<file path="config.mk">
export PLATFORM = asap7
export DESIGN_NAME = logic_gate_unit
export DESIGN_NICKNAME = d
export VERILOG_FILES = /design/src/rtl/logic_gate_pkg.sv /design/src/rtl/logic_gate_core.sv /design/src/rtl/logic_gate_unit.sv
export SDC_FILE = /design/constraint.sdc
export NUM_CORES = 1
export LEC_CHECK = 0
export ABC_AREA = 1
export BUFFER_PORTS_ARGS = -buffer_cell BUFx2_ASAP7_75t_R
export CAP_MARGIN = 20
export CORE_MARGIN = 1
export CORE_UTILIZATION = 31
export CORNER = WC
export DETAILED_ROUTE_END_ITERATION = 8
export PLACE_DENSITY = 0.48
export SETUP_SLACK_MARGIN = 50.0
export SLEW_MARGIN = 20
export SYNTH_ARGS = -nofsm -noshare
export SYNTH_HDL_FRONTEND = slang
export SYNTH_SLANG_ARGS = --single-unit
export TNS_END_PERCENT = 5
</file>
<file path="constraint.sdc">
# times in ps, capacitances in fF
create_clock -name clk -period 620 [get_ports clk]
set_input_delay 62 -clock clk [delete_from_list [all_inputs] [get_ports clk]]
set_output_delay 62 -clock clk [all_outputs]
set_load 2 [all_outputs]
</file>
<file path="src/rtl/logic_gate_pkg.sv">
// Shared definitions for the logic gate unit.
// Holds the gate op codes and the packet FSM state type used by the top
// level and the combinational gate core.
package logic_gate_pkg;

    localparam logic [2:0] OP_AND  = 3'd0;
    localparam logic [2:0] OP_OR   = 3'd1;
    localparam logic [2:0] OP_XOR  = 3'd2;
    localparam logic [2:0] OP_NAND = 3'd3;
    localparam logic [2:0] OP_NOR  = 3'd4;
    localparam logic [2:0] OP_XNOR = 3'd5;
    localparam logic [2:0] OP_NOT  = 3'd6;
    localparam logic [2:0] OP_BUF  = 3'd7;

    typedef enum logic [0:0] {
        IDLE  = 1'b0,
        ACCUM = 1'b1
    } state_t;

endpackage

</file>
<file path="src/rtl/logic_gate_core.sv">
// Purely combinational bitwise gate: f = op(x, y) over WIDTH bits.
// Ports:
//   x, y : operands
//   op   : gate select (AND, OR, XOR, NAND, NOR, XNOR, NOT x, BUF x)
//   f    : result
module logic_gate_core
    import logic_gate_pkg::*;
#(
    parameter int WIDTH = 8
) (
    input  logic [WIDTH-1:0] x,
    input  logic [WIDTH-1:0] y,
    input  logic [2:0]       op,
    output logic [WIDTH-1:0] f
);

    // Gate selection; NOT and BUF are unary on x.
    always_comb begin
        f = '0;
        case (op)
            OP_AND:  f = x & y;
            OP_OR:   f = x | y;
            OP_XOR:  f = x ^ y;
            OP_NAND: f = ~(x & y);
            OP_NOR:  f = ~(x | y);
            OP_XNOR: f = ~(x ^ y);
            OP_NOT:  f = ~x;
            OP_BUF:  f = x;
            default: f = '0;
        endcase
    end

endmodule

</file>
<file path="src/rtl/logic_gate_unit.sv">
// Registered, streaming bitwise gate unit with optional packet folding.
// A single beat yields f(in_a, in_b); in accumulate mode the beats of a
// packet are folded as acc = f(acc, in_a) and one result is emitted on
// the last beat, together with its reduction flags and a saturating beat
// count.
// Ports:
//   clk, rst_n               : clock, async active-low reset
//   in_valid/in_ready        : input handshake
//   in_a, in_b, in_op        : operands and op (b/op taken on first beat)
//   in_acc, in_last          : accumulate mode, last beat of packet
//   out_valid/out_ready      : output handshake
//   out_y, out_count         : result and number of beats folded into it
//   out_red_and/or/xor       : reductions of out_y
module logic_gate_unit
    import logic_gate_pkg::*;
#(
    parameter int WIDTH = 8,
    parameter int CNTW  = 8
) (
    input  logic             clk,
    input  logic             rst_n,
    input  logic             in_valid,
    output logic             in_ready,
    input  logic [WIDTH-1:0] in_a,
    input  logic [WIDTH-1:0] in_b,
    input  logic [2:0]       in_op,
    input  logic             in_acc,
    input  logic             in_last,
    output logic             out_valid,
    input  logic             out_ready,
    output logic [WIDTH-1:0] out_y,
    output logic             out_red_and,
    output logic             out_red_or,
    output logic             out_red_xor,
    output logic [CNTW-1:0]  out_count
);

    localparam logic [CNTW-1:0] CNT_ONE = CNTW'(1);
    localparam logic [CNTW-1:0] CNT_MAX = {CNTW{1'b1}};

    state_t            state_r, state_nxt_s;
    logic [WIDTH-1:0]  acc_r, acc_nxt_s;
    logic [CNTW-1:0]   cnt_r, cnt_nxt_s, cnt_inc_s;
    logic [2:0]        op_r, op_nxt_s;

    logic              accept_s;
    logic              load_s;
    logic [WIDTH-1:0]  load_y_s;
    logic [CNTW-1:0]   load_cnt_s;

    logic [WIDTH-1:0]  core_x_s, core_y_s, core_f_s;
    logic [2:0]        core_op_s;

    logic              out_valid_r;
    logic [WIDTH-1:0]  out_y_r;
    logic [CNTW-1:0]   out_count_r;
    logic              red_and_r, red_or_r, red_xor_r;

    // The output slot can take a new result if it is empty or draining now.
    assign in_ready = !out_valid_r || out_ready;
    assign accept_s = in_valid && in_ready;

    // Count never wraps: it sticks at the all-ones value.
    assign cnt_inc_s = (cnt_r == CNT_MAX) ? cnt_r : (cnt_r + CNT_ONE);

    // Operand mux: first beat uses (a, b, in_op), later beats fold into acc.
    always_comb begin
        if (state_r == ACCUM) begin
            core_x_s  = acc_r;
            core_y_s  = in_a;
            core_op_s = op_r;
        end else begin
            core_x_s  = in_a;
            core_y_s  = in_b;
            core_op_s = in_op;
        end
    end

    logic_gate_core #(.WIDTH(WIDTH)) u_core (
        .x  (core_x_s),
        .y  (core_y_s),
        .op (core_op_s),
        .f  (core_f_s)
    );

    // Next-state, accumulator/counter update and result load request.
    always_comb begin
        state_nxt_s = state_r;
        acc_nxt_s   = acc_r;
        cnt_nxt_s   = cnt_r;
        op_nxt_s    = op_r;
        load_s      = 1'b0;
        load_y_s    = '0;
        load_cnt_s  = '0;
        case (state_r)
            IDLE: begin
                if (accept_s) begin
                    if (in_acc && !in_last) begin
                        op_nxt_s    = in_op;
                        acc_nxt_s   = core_f_s;
                        cnt_nxt_s   = CNT_ONE;
                        state_nxt_s = ACCUM;
                    end else begin
                        load_s     = 1'b1;
                        load_y_s   = core_f_s;
                        load_cnt_s = CNT_ONE;
                    end
                end else begin
                    state_nxt_s = IDLE;
                end
            end
            ACCUM: begin
                if (accept_s) begin
                    if (in_last) begin
                        load_s      = 1'b1;
                        load_y_s    = core_f_s;
                        load_cnt_s  = cnt_inc_s;
                        acc_nxt_s   = '0;
                        cnt_nxt_s   = '0;
                        state_nxt_s = IDLE;
                    end else begin
                        acc_nxt_s = core_f_s;
                        cnt_nxt_s = cnt_inc_s;
                    end
                end else begin
                    state_nxt_s = ACCUM;
                end
            end
            default: begin
                state_nxt_s = IDLE;
                acc_nxt_s   = '0;
                cnt_nxt_s   = '0;
            end
        endcase
    end

    // Packet state registers.
    always_ff @(posedge clk or negedge rst_n) begin
        if (!rst_n) begin
            state_r <= IDLE;
            acc_r   <= '0;
            cnt_r   <= '0;
            op_r    <= 3'd0;
        end else begin
            state_r <= state_nxt_s;
            acc_r   <= acc_nxt_s;
            cnt_r   <= cnt_nxt_s;
            op_r    <= op_nxt_s;
        end
    end

    // Output register: load wins over drain, so drain+load is back-to-back.
    always_ff @(posedge clk or negedge rst_n) begin
        if (!rst_n) begin
            out_valid_r <= 1'b0;
            out_y_r     <= '0;
            out_count_r <= '0;
            red_and_r   <= 1'b0;
            red_or_r    <= 1'b0;
            red_xor_r   <= 1'b0;
        end else if (load_s) begin
            out_valid_r <= 1'b1;
            out_y_r     <= load_y_s;
            out_count_r <= load_cnt_s;
            red_and_r   <= &load_y_s;
            red_or_r    <= |load_y_s;
            red_xor_r   <= ^load_y_s;
        end else if (out_ready) begin
            out_valid_r <= 1'b0;
        end
    end

    assign out_valid   = out_valid_r;
    assign out_y       = out_y_r;
    assign out_count   = out_count_r;
    assign out_red_and = red_and_r;
    assign out_red_or  = red_or_r;
    assign out_red_xor = red_xor_r;

endmodule
</file>
==> run_results.csv <==
group,metric,value,unit
cells_and_area,drive_gt1_share,28.9,%
clock_tree,cts-htree-levels,2,
cells_and_area,diodes,0,
detailed_routing,wl,1170,um
timing,fmax,1680,MHz
pwr,p_leak,0.664,uW
clock_tree,tritoncts,"built",
timing,setup_viol,0,
pwr,vdd_drop_max,0.00213,V
detailed_routing,drcViolationCount,0,
floorplan,fp.dieH,15.1,um
detailed_routing,antenna_left,0,
setup_path,cp_data_arrival_time,649,ps
timing,relSlewSlack,42.4,%
detailed_routing,post_drt_wl_per_cell,1.72,um
detailed_routing,vias_per_cell,5.95,
detailed_routing,num_vias,4031,
timing,final.period_utilization,96.0,%
global_route,grt_usage,6.50,%
timing,drv_slew,0,
placed_design,place_inst,645,
job,max_cap_violations,0,
clock_tree,cts_buffers,5,
placed_design,dp_hpwl,934,um
worst_hold_path,hp-class,"in -> async",
setup_path,crit_required,674,ps
floorplan,pin_count,46,
clock_tree,postCtsHoldBufs,0,
run_status,status,"complete, no violations",
global_route,grt_overflow_total,0,
timing,min_period,595,ps
setup_path,crit_fanout,8,
cells_and_area,final_common_cell,"NOR2x1",
setup_path,worst-setup-path-type,"reg -> reg",
cells_and_area,area_growth,26.9,%
synthesis,ys_warn_count,1,
cells_and_area,nets,606,
clock_tree,clockBufferDepth,2,
floorplan,std_cell_rows,48,
pwr,total_power,639,uW
synthesis,ys_types,27,
synthesis,synth_seq_cells,40,
global_route,grt_pass1_vias,3882,
global_route,grt_max_degree,27,
timing,finClkSkew,5.58,ps
synthesis,syn_area,53.6,um2
placed_design,gp_congestion,0.563,
floorplan,fp.dieW,15.1,um
floorplan,start_util,31.6,%
timing,hold_violations,0,
timing,rsz0062_at_grt,"true",
clock_tree,clkTransAtPathRegs,38,ps
detailed_routing,dr.pass1.iters,4,
pwr,p_per_area,9410,nW/um2
cells_and_area,final_cell_mix,"82 x NOR2x1, 80 x BUFx2, 66 x NAND2x1, 64 x INVx1",
cells_and_area,layout.cells.non_filler,678,
global_route,grt_pass1_wl,1900,um
floorplan,core,169,um2
setup_path,end_kind,"register",
synthesis,synth.avg_cell_area,0.121,um2
placed_design,portBuffers,45,
timing,tightest_slew,184,ps
floorplan,dieArea,229,um2
clock_tree,clk_latency,84,ps
synthesis,synth-seq-area-share,28.3,%
synthesis,synth_cells,444,
clock_tree,cts_num_sinks,40,
clock_tree,cts_root_buf,"BUFx4",
setup_path,worst_setup_path_start_kind,"register",
detailed_routing,drtIter0Drc,84,
## cell families after synthesis
| logic type | Yosys count | synth area share, % |
|---|---|---|
| buf+inv | 80 | 7.73 |
| flops | 40 | 28.3 |
| other cells | 1 | 0.0817 |
| xor+xnor | 16 | 4.84 |
| simple gates | 199 | 35.2 |
| compound gates | 108 | 23.8 |
## where the power goes
group | switching, uW | internal (uW) | leakage (uW) | total [uW]
clock | 21.0 | 13.0 | 0.0114 | 34.0
combinational | 286 | 219 | 0.565 | 506
sequential | 18.4 | 80.9 | 0.0883 | 99.4
## worst paths after layout
check	start	endpoint	slack, ps	cells past startpoint
min in group clk	out_ready	out_valid	9	3
min	rst_n	cnt_r[1]	6	1
min reg2reg	cnt_r[5]	cnt_r[5]	82	1
max in group asynchronous	rst_n	acc_r[5]	470	2
max	state_r	out_red_xor	25	13
max reg2reg	state_r	out_red_xor	25	13
## synth_stat cells
library cell	count	area share, %
NOR3x1	3	0.90
OR4x1	3	0.57
INVx1	65	5.3
XOR2x1	1	0.33
OR2x2	2	0.33
NOR2x1	86	14
OR3x1	2	0.33
XOR2x2	13	3.9
OA21x2	9	1.7
XNOR2x1	1	0.33
AO21x1	19	3.1
BUFx6f	2	0.54
DFFASRHQNx1	40	28
OAI22x1	25	6.8
TIEHIx1	1	0.082
BUFx2	9	1.2
XNOR2x2	1	0.30
AND2x2	12	2.0
AND3x1	3	0.49
NAND2x1	71	12
AO22x1	5	1.2
NAND3x1	15	4.5
NOR2x2	2	0.54
AOI21x1	22	4.8
OAI21x1	27	5.9
BUFx3	4	0.65
AOI22x1	1	0.27
## cell type report
| type | count | area [um2] |
|---|---|---|
| clock buffers | 5 | 0.510 |
| clock inverters | 3 | 0.219 |
| fillers | 897 | 101 |
| inverters | 65 | 2.86 |
| multi-input cells | 323 | 35.5 |
| flip-flops and latches | 40 | 15.2 |
| well taps | 96 | 2.80 |
| tie cells | 40 | 1.75 |
| repair buffers | 106 | 9.21 |
## registers in the layout (all words and copies together) (netlist names)
| register | flops |
|---|---|
| state_r | 1 |
| out_red_and | 1 |
| acc_r | 8 |
| cnt_r | 8 |
| out_red_or | 1 |
| out_y | 8 |
| out_red_xor | 1 |
| out_valid | 1 |
| op_r | 3 |
| out_count | 8 |
## metal layers
layer / global-route usage (%) / wire length [um]
M2: 14.5 / 481
M3: 13.7 / 594
M4: 1.73 / 63
M5: 1.51 / 28
M6: 0 / 0
M7: 0 / 0
## worst max-delay path, stage by stage (launching register included)
cell and delay, ps:
DFFASRHQNx1 116, BUFx6f 48, AND2x2 36, NOR2x1 47, NOR2x2 41, BUFx6f 40
AOI21x1 20, NOR2x1 23, NOR2x1 27, AOI21x1 25, XOR2x2 62, XNOR2x1 36
NAND2x1 18, NAND3x1 22
## through the flow
step	utilization (%)	instance area, um2	setup TNS, ps	hold slack, ps	worst slack (ps)
2_1_floorplan	-	55.5	0	33.8	11.6
3_3_place_gp	37.3	63.1	-20.5	82.6	-16.3
3_5_place_dp	37.3	63.1	-30.5	83.0	-20.9
4_1_cts	40.0	67.8	0	3.17	27.9
5_1_grt	40.1	68.0	0	4.67	4.02
6_report	40.1	68.0	0	6.00	25.0
## what timing repair did
item                       in CTS  in global routing
pin swaps                      33                  6
setup buffers                  21                  2
setup endpoints to repair       3                  3
resized for setup              35                  0
gates cloned                    2                  0
Note: power is estimated with default switching activity, not from simulation.
